===== config.mk =====
export PLATFORM = ihp-sg13g2
export DESIGN_NAME = seg7_scan_ctrl
export DESIGN_NICKNAME = d
export VERILOG_FILES = /design/src/rtl/seg7_scan_ctrl.sv
export SDC_FILE = /design/constraint.sdc
export NUM_CORES = 1
export LEC_CHECK = 0
export BUFFER_PORTS_ARGS = -buffer_cell sg13g2_buf_1
export CORE_ASPECT_RATIO = 1.1
export CORE_UTILIZATION = 33
export DETAILED_ROUTE_END_ITERATION = 8
export PLACE_DENSITY = 0.53
export SYNTH_ARGS = -nofsm -noshare
export SYNTH_HDL_FRONTEND = slang
export SYNTH_SLANG_ARGS = --single-unit

===== constraint.sdc =====
create_clock -name clk -period 2.3 [get_ports clk]
set_clock_uncertainty 0.1 [all_clocks]
set_input_delay 0.345 -clock clk [delete_from_list [all_inputs] [get_ports clk]]
set_output_delay 0.345 -clock clk [all_outputs]
set_load 0.01 [all_outputs]

===== src/rtl/seg7_scan_ctrl.sv =====
// seg7_scan_ctrl: time-multiplexed seven-segment scan controller.
// One shared 4-bit decoder input is sequenced across NUM_DIGITS digits, with
// one-hot digit enables and an all-off gap between digits.
// Ports: clk, rst_n (async active-low), i_enable (scan/blank),
//   i_load/i_data_in/o_ready (value handshake, swapped in at frame wrap),
//   o_digit_code (decoder input), o_anode (one-hot, active high),
//   o_frame_tick (1-cycle pulse at frame wrap).
// Option: define SEG7_LZ_BLANK_EN for leading-zero blanking.
module seg7_scan_ctrl #(
   parameter int NUM_DIGITS  = 4,
   parameter int REFRESH_DIV = 1000,
   parameter int GAP_CYCLES  = 16
) (
   input  logic                    clk,
   input  logic                    rst_n,
   input  logic                    i_enable,
   input  logic                    i_load,
   input  logic [4*NUM_DIGITS-1:0] i_data_in,
   output logic                    o_ready,
   output logic [3:0]              o_digit_code,
   output logic [NUM_DIGITS-1:0]   o_anode,
   output logic                    o_frame_tick
);

   localparam int DW     = $clog2(REFRESH_DIV);
   localparam int IW     = $clog2(NUM_DIGITS);
   localparam int DATA_W = 4 * NUM_DIGITS;

   localparam logic [DW-1:0] ON_LAST =
      DW'(REFRESH_DIV - GAP_CYCLES - 1);
   localparam logic [DW-1:0] GAP_LAST =
      DW'((GAP_CYCLES > 0) ? GAP_CYCLES - 1 : 0);
   localparam logic [IW-1:0] IDX_LAST = IW'(NUM_DIGITS - 1);
   localparam logic [NUM_DIGITS-1:0] ONE = NUM_DIGITS'(1);

   typedef enum logic [1:0] {
      S_OFF,
      S_ON,
      S_GAP
   } state_t;

   state_t                r_state;
   logic [IW-1:0]         r_idx;
   logic [DW-1:0]         r_div;
   logic [DATA_W-1:0]     r_shadow;
   logic [DATA_W-1:0]     r_display;
   logic                  r_pending;
   logic                  r_ready;
   logic [NUM_DIGITS-1:0] r_anode;
   logic [3:0]            r_code;
   logic                  r_tick;

   state_t                w_state_nx;
   logic [IW-1:0]         w_idx_nx;
   logic [DW-1:0]         w_div_nx;
   logic                  w_adv;
   logic                  w_wrap;
   logic                  w_xfer;
   logic                  w_accept;
   logic [DATA_W-1:0]     w_disp_nx;
   logic [NUM_DIGITS-1:0] w_anode_nx;
   logic [3:0]            w_code_nx;

   always_comb begin
      w_state_nx = r_state;
      w_idx_nx   = r_idx;
      w_div_nx   = r_div + 1'b1;
      w_adv      = 1'b0;
      w_wrap     = 1'b0;
      if (!i_enable) begin
         w_state_nx = S_OFF;
         w_idx_nx   = '0;
         w_div_nx   = '0;
      end else begin
         unique case (r_state)
            S_OFF: begin
               w_state_nx = S_ON;
               w_idx_nx   = '0;
               w_div_nx   = '0;
            end
            S_ON: begin
               if (r_div == ON_LAST) begin
                  w_div_nx = '0;
                  if (GAP_CYCLES == 0) begin
                     w_state_nx = S_ON;
                     w_adv      = 1'b1;
                  end else begin
                     w_state_nx = S_GAP;
                  end
               end
            end
            S_GAP: begin
               if (r_div == GAP_LAST) begin
                  w_state_nx = S_ON;
                  w_div_nx   = '0;
                  w_adv      = 1'b1;
               end
            end
            default: begin
               w_state_nx = S_OFF;
               w_idx_nx   = '0;
               w_div_nx   = '0;
            end
         endcase
         if (w_adv) begin
            if (r_idx == IDX_LAST) begin
               w_idx_nx = '0;
               w_wrap   = 1'b1;
            end else begin
               w_idx_nx = r_idx + 1'b1;
            end
         end
      end

      // Pending value lands at a frame wrap, on disable, or whenever idle.
      w_xfer    = r_pending &&
                  (w_wrap || !i_enable || (r_state == S_OFF));
      w_accept  = i_load && r_ready;
      // New digit 0 must already show the swapped-in value.
      w_disp_nx = w_xfer ? r_shadow : r_display;

      w_code_nx  = r_code;
      w_anode_nx = '0;
      if (w_state_nx == S_ON) begin
         w_code_nx  = w_disp_nx[4*w_idx_nx +: 4];
         w_anode_nx = ONE << w_idx_nx;
`ifdef SEG7_LZ_BLANK_EN
         // Dark if this nibble and every higher nibble are zero.
         if ((w_idx_nx != '0) &&
             ((w_disp_nx >> (4 * w_idx_nx)) == '0))
            w_anode_nx = '0;
`endif
      end
   end

   always_ff @(posedge clk or negedge rst_n) begin
      if (!rst_n) begin
         r_state   <= S_OFF;
         r_idx     <= '0;
         r_div     <= '0;
         r_shadow  <= '0;
         r_display <= '0;
         r_pending <= 1'b0;
         r_ready   <= 1'b1;
         r_anode   <= '0;
         r_code    <= '0;
         r_tick    <= 1'b0;
      end else begin
         r_state <= w_state_nx;
         r_idx   <= w_idx_nx;
         r_div   <= w_div_nx;
         r_anode <= w_anode_nx;
         r_code  <= w_code_nx;
         r_tick  <= w_wrap;
         if (w_accept) begin
            r_shadow  <= i_data_in;
            r_pending <= 1'b1;
            r_ready   <= 1'b0;
         end else if (w_xfer) begin
            r_display <= r_shadow;
            r_pending <= 1'b0;
         end else if (!r_pending && !r_ready) begin
            r_ready <= 1'b1;
         end
      end
   end

   assign o_ready      = r_ready;
   assign o_digit_code = r_code;
   assign o_anode      = r_anode;
   assign o_frame_tick = r_tick;

endmodule

# Yosys cells after proc, flatten, opt, wreduce, memory -nomap -nowiden
# Index checks and enable logic that the tools add are counted.
op_classes:
  n_addsub: 2
  eq_ne: 7
  n_shift: 2
  mux: 25
  n_reduce_logical: 13
op_table:
  columns: ["operator", "n"]
  rows:
  - ["$mux 10", 3]
  - ["$pmux 10 s2", 1]
  - ["$mux 16", 1]
  - ["$shiftx 16x5->4", 1]
  - ["$mux 2", 7]
  - ["$mux 1", 11]
  - ["$add 10x1->10 const B", 1]
  - ["$eq 10x10->1 const B", 1]
  - ["$eq 10x4->1 const B", 1]
  - ["$pmux 2 s3", 1]
  - ["$eq 2x1->1 const B", 2]
  - ["$eq 2x2->1 const B", 2]
  - ["$mux 4", 1]
  - ["$reduce_bool 2->1", 2]
  - ["$shl 1x2->4 const A", 1]
  - ["$logic_and 1x1->1", 3]
  - ["$logic_not 1->1", 3]
  - ["$add 2x1->2 const B", 1]
  - ["$logic_not 2->1", 1]
  - ["$logic_or 1x1->1", 2]
  - ["$ne 2x1->1 const B", 1]
  - ["$reduce_and 2->1", 1]
  - ["$reduce_or 2->1", 1]
totals:
  regBits: 57
  output_inout_bits: 10

# Depth between registers and ports, before layout
# Gate-level depths: netlist (run 1).
depth:
  depth_word: 11
  depth_mapped: 10
  mapped_depth_nobuf: 7

# Worst setup path before layout (run 1)
# No wires, ideal clock.
synth_path:
  kind: "register -> register"
  start: "register r_div[0]"
  end: "register r_code[0] (netlist: o_digit_code[0])"
  setup_time_ns: 0.119
  t_arrival_ns: 1.243
  required_time_ns: 2.081
  setup_slack_ns: 0.838
  stages_incl_launch_ff: 11
  n_path_buf: 3
  path_cell_list: "dfrbpq_1 and4_1 buf_8 nand2_1 o21ai_1 buf_4 buf_16 mux2_1 a22oi_1 a21oi_1 a21o_1"
synth_between:
  elab_chain_len: 11
  word_cells_on_any_way: 19
synth_lines:
  columns: ["item", "line_no", "source"]
  rows:
  - ["start, declared", "44", "logic [DW-1:0] r_div;"]
  - ["start signal, assigned", "151", "r_div <= w_div_nx;"]
  - ["$eq 10x4->1", "93", "if (r_div == GAP_LAST) begin"]
  - ["$mux 1", "93", null]
  - ["$mux 1", "75", "unique case (r_state)"]
  - ["$mux 1", "70", "if (!i_enable) begin"]
  - ["$mux 1", "105", "if (w_adv) begin"]
  - ["$mux 1", "70", null]
  - ["$logic_or 1x1->1 (2 in series)", "117", "(w_wrap || !i_enable || (r_state == S_OFF));"]
  - ["$logic_and 1x1->1", "116", "w_xfer = r_pending &&"]
  - ["$mux 16", null, null]
  - ["$shiftx 16x5->4", "125", "w_code_nx = w_disp_nx[4*w_idx_nx +: 4];"]
  - ["end signal, assigned", "153", "r_code <= w_code_nx;"]
  - ["end, declared", "50", "logic [3:0] r_code;"]
# Parallel ways exist; a longest one is shown, timed or not. The select of a mux whose other input is x is not followed.
# A chain may end at the register's enable or synchronous reset.

# Worst setup path after layout (run 1)
# Same ends and word-level chain as after synthesis.

==> results of run 1 <==
## metal layers
metal | vias up | GRT usage
Metal5 | - | 0
Metal1 | 915 | -
Metal3 | 7 | 0.07096
Metal4 | 0 | 0
Metal2 | 731 | 0.1097
## worst paths after layout
| path | startpoint | end | slack [ns] |
|---|---|---|---|
| max in group asynchronous | rst_n | r_div[7] | 1.31 |
| worst max register to register | r_div[0] | o_digit_code[0] | 0.46 |
| worst min register to register | r_div[0] | r_div[0] | 0.21 |
| worst min-delay path | i_data_in[13] | r_shadow[13] | 0.1 |
| worst max-delay path | r_div[0] | o_digit_code[0] | 0.46 |
| min in group asynchronous | rst_n | r_display[14] | 0.23 |
## logic make-up (layout without fill, tap and decap cells)
kind of cell / after synthesis / after routing / share of synthesized area
XOR/XNOR: 9 / 9 / 0.02705
buffers and inverters: 15 / 76 / 0.04208
AND/OR/NAND/NOR: 55 / 55 / 0.1093
flip-flops: 57 / 57 / 0.5782
multiplexers: 48 / 48 / 0.1803
AO/OA/AOI/OAI: 29 / 29 / 0.06305
## worst register-to-register path: stages, from the launching register on
cell,delay (ns)
dfrbpq_1,0.21
and4_1,0.27
nand2_1,0.08
o21ai_1,0.28
buf_1,0.28
mux2_1,0.21
a22oi_1,0.09
a21oi_1,0.08
a21o_1,0.12
## synth_stat cells (all sizes together)
master	number
a21o	6
a21oi	8
a22oi	8
and2	4
and4	2
buf	10
dfrbpq	57
inv	5
mux2	48
nand2	7
nand2b	4
nand3	5
nand4	2
nor2	13
nor2b	9
nor3	4
nor4	2
o21ai	7
or2	1
or3	2
xnor2	5
xor2	4
## where the power goes
group / internal [uW] / switching, uW
registers: 1670 / 99.0
logic: 247 / 129
clock network: 532 / 284
## sequential cells by signal, indices dropped and copies added (netlist names)
register      flops
r_state           2
r_idx             2
o_ready           1
r_shadow         16
o_anode           4
r_display        16
o_frame_tick      1
r_div            10
r_pending         1
o_digit_code      4
## cells in the final DEF (no fill, tap or decap), drive strengths merged, types with 4 or more instances in the layout
cell type	instances
a21oi	8
nor2	13
buf	64
nand2b	4
o21ai	7
nor2b	9
a21o	6
xnor2	5
and2	4
xor2	4
nand2	7
nor3	4
inv	12
mux2	48
a22oi	8
dfrbpq	57
nand3	5
## layout make-up
type / count / area share
repair buffers: 47 / 0.06413
clock inverters: 7 / 0.007014
clock buffers: 17 / 0.07214
inverters: 5 / 0.005010
flip-flops and latches: 57 / 0.5140
multi-input cells: 141 / 0.3377
## stage by stage
stage / area (um2) / setup slack (ns) / utilization / power [uW]
finish: 5432 / 0.4596 / 0.3796 / 2966
global route: 5432 / 0.2681 / 0.3796 / 3099
CTS: 5432 / 0.4433 / 0.3796 / 2994
detailed placement: 5002 / 0.4339 / 0.3496 / 2171
global placement: 5002 / 0.5079 / 0.3496 / 2169
floorplan: 4830 / 0.8382 / - / 2068
==> results.json, run 1 <==
{
  "worst_setup_path_end_kind": "flip-flop",
  "max_freq_ghz": 0.5434,
  "dp_hpwl_mm": 5.428,
  "period_needed_ns": 1.840,
  "cts_buffer_depth": 2,
  "multi_input_area_um2": 1834,
  "synth_seq_cells": 57,
  "grt.overflow.total": 0,
  "crit_chain": "and4_1, nand2_1, o21ai_1, buf_1, mux2_1, a22oi_1, a21oi_1, a21o_1",
  "regArea_um2": 2792,
  "rows": 33,
  "critPathRequiredTime_ns": 2.42,
  "cp.depth": 8,
  "fin_crit_sh": 0.8002,
  "antenna_found_initial": 0,
  "drt-pass1-iter-count": 4,
  "maxCapViolations": 0,
  "synthTopCellsByArea": "dfrbpq_1 (58%), mux2_1 (18%), nor2_1 (2.0%), a22oi_1 (1.8%), a21o_1 (1.6%)",
  "grt_util_all_layers": 0.04424,
  "rsz0062_at_grt": "false",
  "cts_buffers": 17,
  "vias": 1653,
  "critPathSlowestCell": "o21ai_1",
  "violations": "max-fanout violations",
  "root_buffer": "buf_4",
  "cts_tree": "built",
  "drt_iter0_drc": 76,
  "layout-drive-gt1-share": 0.08759,
  "grt_max_degree": 17,
  "start_util": 0.3375,
  "tap-cell-count": 0,
  "cts_hold_buffers": 0,
  "grt_pass1_vias": 1825,
  "synth_area_um2": 4830,
  "numClockSinks": 57,
  "drv_slew": 0,
  "worstMarginPinSlew_ns": 0.3156,
  "yosysSeqAreaShare": 0.5782,
  "n_antenna_cell": 0,
  "hold_viol_final": 0,
  "htree_levels": 4,
  "antenna_left": 0,
  "cts_setup_buffers": 0,
  "nets": 289,
  "cp_slowest_stage_delay_ns": 0.28,
  "cts_resized": 0,
  "synthDistinctLibCells": 29,
  "vias_per_cell": 6.033,
  "nFillCells": 888,
  "syn_to_final_growth_pct": 12.47,
  "port_buffers": 29,
  "die_y_um": 161.9,
  "cp_max_fo": 8,
  "hold_depth": 2,
  "top_layer_used": "Metal4",
  "synth_top_cell_by_area": "dfrbpq_1",
  "wl_per_cell_um": 25.95,
  "die_area_um2": 24340,
  "dr_wl_metal4_um": 24,
  "drc": 0,
  "worstPathArrival_ns": 1.96,
  "powerDensity_nw_per_um2": 546.0,
  "avgSynthCellArea_um2": 22.68,
  "grt_pass1_wl_mm": 11.58,
  "setup_violations": 0,
  "hold_class": "input port to flip-flop",
  "syn_inst": 213,
  "ys.warnings.count": 1,
  "setup_tns_ns": 0,
  "dp_cells": 250,
  "vdd_drop_max_mv": 3.733,
  "synth.net_count": 233,
  "worst-setup-path-type": "flip-flop to flip-flop",
  "startpoint_type": "flip-flop",
  "status": "complete, but fails checks",
  "max_slew_margin": 0.8741,
  "gp_congestion": 0.4785,
  "leakage_uw": 0.5848,
  "cts.reportedPaths.clkPinSlew_ns": 0.03,
  "clock_latency_ns": 0.33,
  "hold_ws_ns": 0.09582,
  "core_area_um2": 14310,
  "cp.buffers_inverters": 1,
  "wl_metal3_mm": 3.138,
  "drv_fanout": 1,
  "die_x_um": 150.4,
  "routedLengthmetal2_mm": 3.946,
  "fin_cells": 274,
  "crit_family": "compound AO/OA/AOI/OAI gates",
  "ios": 30,
  "routed_wl_mm": 7.109,
  "yosysTopAreaCellShare": 0.5782,
  "worst-r2r-cell-count": 8
}
No activity file was read; power rests on OpenSTA's default activity.
==> run 2: changes to the inputs <==
==> constraint.sdc (replaced) <==
create_clock -name clk -period 1.8 [get_ports clk]
set_clock_uncertainty 0.1 [all_clocks]
set_input_delay 0.27 -clock clk [delete_from_list [all_inputs] [get_ports clk]]
set_output_delay 0.27 -clock clk [all_outputs]
set_load 0.01 [all_outputs]
==> results.json, run 2 (synthesis results as in run 1) <==
{
  "grt_pass1_wl_mm": 12.14,
  "startpoint_type": "flip-flop",
  "metal3_usage": 0.07655,
  "hold_viol_final": 0,
  "hold_ws_ns": 0.02547,
  "vias": 1711,
  "numClockSinks": 57,
  "place_ws_ns": 0.07158,
  "hold_end": "r_shadow[6]",
  "drv_slew": 0,
  "htree_levels": 4,
  "reg_top3": "r_display: 16 flops, r_shadow: 16 flops, r_div: 10 flops",
  "max_slew_margin": 0.8147,
  "worst_setup_path_end_kind": "flip-flop",
  "vdd_drop_max_mv": 4.029,
  "grt_pass1_vias": 1882,
  "hp-start": "i_data_in[6]",
  "nets": 302,
  "wl_per_cell_um": 26.22,
  "antenna_found_initial": 0,
  "nFillCells": 876,
  "rsz0062_at_grt": "false",
  "max_freq_ghz": 0.6202,
  "worstPathArrival_ns": 1.73,
  "regArea_um2": 2792,
  "multi_input_area_um2": 1836,
  "tap-cell-count": 0,
  "maxCapViolations": 0,
  "r2r_slack_ns": 0.19,
  "clock_latency_ns": 0.33,
  "root_buffer": "buf_4",
  "violations": "max-fanout violations",
  "cts_tree": "built",
  "drv_fanout": 1,
  "gp_congestion": 0.4790,
  "syn_to_final_growth_pct": 15.55,
  "die_area_um2": 24340,
  "fin_cells": 287,
  "core_area_um2": 14310,
  "dp_hpwl_mm": 5.546,
  "grt_util_all_layers": 0.04633,
  "rows": 33,
  "cts_buffers": 17,
  "ios": 30,
  "port_buffers": 29,
  "drc": 0,
  "leakage_uw": 0.5790,
  "status": "complete, but fails checks",
  "cp_max_fo": 8,
  "grt_busiest_layer": "Metal2",
  "grt.overflow.total": 0,
  "drt_iter0_drc": 64,
  "drt-pass1-iter-count": 4,
  "cts.reportedPaths.clkPinSlew_ns": 0.03,
  "powerDensity_nw_per_um2": 682.6,
  "fin_crit_sh": 0.8957,
  "timing.rr.start": "r_state[1]",
  "grt_max_degree": 17,
  "routed_wl_mm": 7.525,
  "worst-r2r-cell-count": 8,
  "reg2reg_to": "o_digit_code[3]",
  "vias_per_cell": 5.962,
  "start_util": 0.3375,
  "die_x_um": 150.4,
  "n_antenna_cell": 0,
  "setup_tns_ns": 0,
  "setup_violations": 0,
  "hold_class": "input port to flip-flop",
  "fin_ws_ns": 0.1877,
  "worstMarginPinSlew_ns": 0.4646,
  "use_metal4": 0,
  "final_cell_mix": "dfrbpq_1 (57), buf_1 (50), mux2_1 (48)",
  "cts_buffer_depth": 2,
  "worst-setup-path-type": "flip-flop to flip-flop",
  "die_y_um": 161.9,
  "grtUsagemetal2": 0.1121,
  "hold_depth": 2,
  "dp_cells": 255,
  "period_needed_ns": 1.612,
  "layout-drive-gt1-share": 0.1010,
  "final_common_cell": "dfrbpq_1",
  "antenna_left": 0,
  "critPathRequiredTime_ns": 1.92
}
## run 2: cell types whose count changed in the layout (fill, tap and decap cells not counted), sizes merged
cell,delta
buf,+8
dlygate4sd3,+5
## run 2: where the power goes
| group | total [uW] | switching (uW) | internal, uW |
|---|---|---|---|
| registers | 2260 | 126 | 2140 |
| logic | 497 | 173 | 323 |
| clock network | 1050 | 368 | 680 |
| total | 3810 | 667 | 3140 |
## run 2: area by class of cell
type / count / share of cell area
sequential: 57 / 0.5003
clock buffer: 17 / 0.07022
clock inverter: 7 / 0.006827
inverter: 5 / 0.004876
timing repair buffer: 60 / 0.08875
multi-input combinational: 141 / 0.3290
## run 2: timing repair
| action | 4_1_cts | 5_1_grt |
|---|---|---|
| resized for setup | 0 | 1 |
| hold endpoints to repair | 0 | 5 |
| hold buffers | 0 | 5 |
| setup endpoints to repair | 0 | 17 |
| setup buffers | 0 | 3 |
## run 2: per-stage QoR
step / power (uW) / util / instance area, um2
final: 3810 / 0.3900 / 5581
after global routing: 3975 / 0.3900 / 5581
after CTS: 3832 / 0.3824 / 5472
after detailed placement: 2778 / 0.3524 / 5042
after global placement: 2778 / 0.3524 / 5042
after floorplan: 2642 / - / 4830
## run 2: worst max-delay path by stage
stage                     from         endpoint
detailed placement    r_div[8]  o_digit_code[3]
global route          r_div[8]  o_digit_code[3]
CTS                   r_div[9]  o_digit_code[3]
floorplan             r_div[0]  o_digit_code[0]
finish              r_state[1]  o_digit_code[3]
global placement      r_div[5]  o_digit_code[3]
## run 2: worst max-delay path, cell delays in order, from the launching register on
cell	delay [ns]
dfrbpq_1	0.22
nor2b_2	0.18
nand4_1	0.13
o21ai_1	0.19
buf_2	0.20
mux2_1	0.19
a22oi_1	0.09
a21oi_1	0.09
a21o_1	0.11
## run 2: metal layers
| layer | wire, um | share of wire |
|---|---|---|
| Metal4 | 47 | 0.0062 |
| Metal3 | 3326 | 0.44 |
| Metal5 | 0 | 0 |
| Metal2 | 4150 | 0.55 |
==> run 3: changes to the inputs <==
--- a/config.mk
+++ b/config.mk
@@ -10,6 +10,7 @@
 export CORE_UTILIZATION = 33
 export DETAILED_ROUTE_END_ITERATION = 8
 export PLACE_DENSITY = 0.53
+export REMOVE_ABC_BUFFERS = 1
 export SYNTH_ARGS = -nofsm -noshare
 export SYNTH_HDL_FRONTEND = slang
 export SYNTH_SLANG_ARGS = --single-unit
==> results.json, run 3 (synthesis results as in run 1) <==
{
  "p_seq_frac": 0.594,
  "gp_congestion": 0.4809,
  "final_common_cell": "dfrbpq_1",
  "cp_slowest_stage_delay_ns": 0.23,
  "hold_class": "input port to flip-flop",
  "startpoint_type": "flip-flop",
  "leakage_uw": 0.5788,
  "nets": 300,
  "max_freq_ghz": 0.6164,
  "ios": 30,
  "crit_path_start": "r_div[4]",
  "status": "complete, but fails checks",
  "cts_buffer_depth": 2,
  "p_int_uw": 3148,
  "routed_wl_mm": 7.603,
  "reg2reg_to": "r_display[11]",
  "n_antenna_cell": 0,
  "reg_top3": "r_display: 16 flops, r_shadow: 16 flops, r_div: 10 flops",
  "start_util": 0.3375,
  "worstPathArrival_ns": 1.73,
  "crit_chain": "nor2_1, nand4_1, o21ai_1, buf_8, buf_1, nand2b_1, buf_2, mux2_1",
  "drc": 0,
  "fin_crit_sh": 0.9013,
  "clockPowerShare": 0.275,
  "cts_tree": "built",
  "vias": 1722,
  "cp.buffers_inverters": 3,
  "cp_max_fo": 8,
  "hp-start": "i_data_in[12]",
  "die_x_um": 150.4,
  "final_cell_mix": "dfrbpq_1 (57), mux2_1 (48), buf_1 (44)",
  "dp_hpwl_mm": 5.676,
  "r2r_slack_ns": 0.18,
  "die_area_um2": 24340,
  "wl_per_cell_um": 26.68,
  "violations": "max-fanout violations",
  "vias_per_cell": 6.042,
  "powerDensity_nw_per_um2": 684.5,
  "cts_resized": 0,
  "period_needed_ns": 1.622,
  "worstMarginPinSlew_ns": 0.4113,
  "drv_slew": 0,
  "numClockSinks": 57,
  "max_slew_margin": 0.8360,
  "crit_family": "simple AND/OR/NAND/NOR gates",
  "drv_fanout": 1,
  "cts_buffers": 17,
  "p_sw_frac": 0.1747,
  "place_ws_ns": 0.1677,
  "vdd_drop_max_mv": 6.207,
  "grt_pass1_wl_mm": 12.20,
  "critPathRequiredTime_ns": 1.91,
  "fin_ws_ns": 0.1776,
  "layout-drive-gt1-share": 0.1158,
  "core_area_um2": 14310,
  "hold_viol_final": 0,
  "rsz0062_at_grt": "false",
  "worstSetupEndpoint": "r_display[11]",
  "cp.depth": 8,
  "final_core_util": 0.3895,
  "drt-pass1-iter-count": 4,
  "timing.rr.start": "r_div[4]",
  "port_buffers": 29,
  "dr_wl_metal4_um": 53,
  "htree_levels": 4,
  "root_buffer": "buf_4",
  "tap-cell-count": 0,
  "antenna_found_initial": 0,
  "grt.overflow.total": 0,
  "worst-r2r-cell-count": 8,
  "maxCapViolations": 0,
  "worst_setup_path_end_kind": "flip-flop",
  "setup_violations": 0,
  "wl_metal3_mm": 3.407,
  "cts.reportedPaths.clkPinSlew_ns": 0.03,
  "grt_max_degree": 17,
  "cts_setup_buffers": 0,
  "hold_ws_ns": 0.02790,
  "critPathSlowestCell": "dfrbpq_1",
  "die_y_um": 161.9,
  "power_frac_comb": 0.130,
  "rows": 33,
  "grt_pass1_vias": 1923,
  "drt_iter0_drc": 49,
  "routedLengthmetal2_mm": 4.142,
  "worst-setup-path-type": "flip-flop to flip-flop",
  "antenna_left": 0,
  "total_power_uw": 3815,
  "switchingPower_uw": 666.6,
  "syn_to_final_growth_pct": 15.40,
  "grt_util_all_layers": 0.04617,
  "clock_latency_ns": 0.33
}
-- run 3: what timing repair did --
item / in CTS / in global routing
endpoints found under the setup margin: 0 / 0
hold buffers: 0 / 4
endpoints found under the hold margin: 0 / 4
-- run 3: area by class of cell --
| type | count | area (um2) |
|---|---|---|
| Sequential cell | 57 | 2792 |
| Timing Repair Buffer | 58 | 489.9 |
| Clock buffer | 17 | 391.9 |
| Inverter | 5 | 27.22 |
| Fill cell | 881 | 8736 |
| Multi-Input combinational cell | 141 | 1834 |
| Clock inverter | 7 | 38.10 |
-- run 3: how the worst min path moves through the flow --
| stage | endpoint | depth (start not counted) |
|---|---|---|
| final | r_shadow[12] | 2 |
| after global routing | r_shadow[8] | 2 |
| after CTS | r_shadow[8] | 2 |
| after detailed placement | r_div[0] | 1 |
| after global placement | r_div[0] | 1 |
| after floorplan | r_div[0] | 1 |
-- run 3: metal layers --
layer / part of all wire / GRT usage / vias to the layer above
Metal3: 0.45 / 0.07729 / 9
Metal5: 0 / 0 / -
Metal2: 0.54 / 0.1104 / 778
Metal1: - / - / 935
Metal4: 0.0070 / 0 / 0
-- run 3: worst register-to-register path, delay by kind of cell (launching register included) --
kind / cells / stage delay (ns)
buffers and inverters: 3 / 0.42
muxes: 1 / 0.16
AOI/OAI and AO/OA: 1 / 0.15
and+or+nand+nor: 3 / 0.45
DFF: 1 / 0.23
-- run 3: through the flow --
| step | instances | setup TNS (ns) | cell area [um2] |
|---|---|---|---|
| 3_5_place_dp | 257 | 0 | 5079 |
| 2_1_floorplan | 203 | -8.621 | 4654 |
| 3_3_place_gp | 257 | 0 | 5079 |
| 4_1_cts | 281 | 0 | 5509 |
| 6_report | 285 | 0 | 5574 |
| 5_1_grt | 285 | 0 | 5574 |
-- run 3: power by group through the flow --
| stage | clock network, uW | registers [uW] | logic (uW) |
|---|---|---|---|
| floorplan | 0 | 2240 | 378 |
| finish | 1050 | 2270 | 498 |
| global route | 1140 | 2300 | 549 |
| CTS | 1070 | 2270 | 502 |
| global placement | 0 | 2290 | 498 |
| detailed placement | 0 | 2290 | 497 |
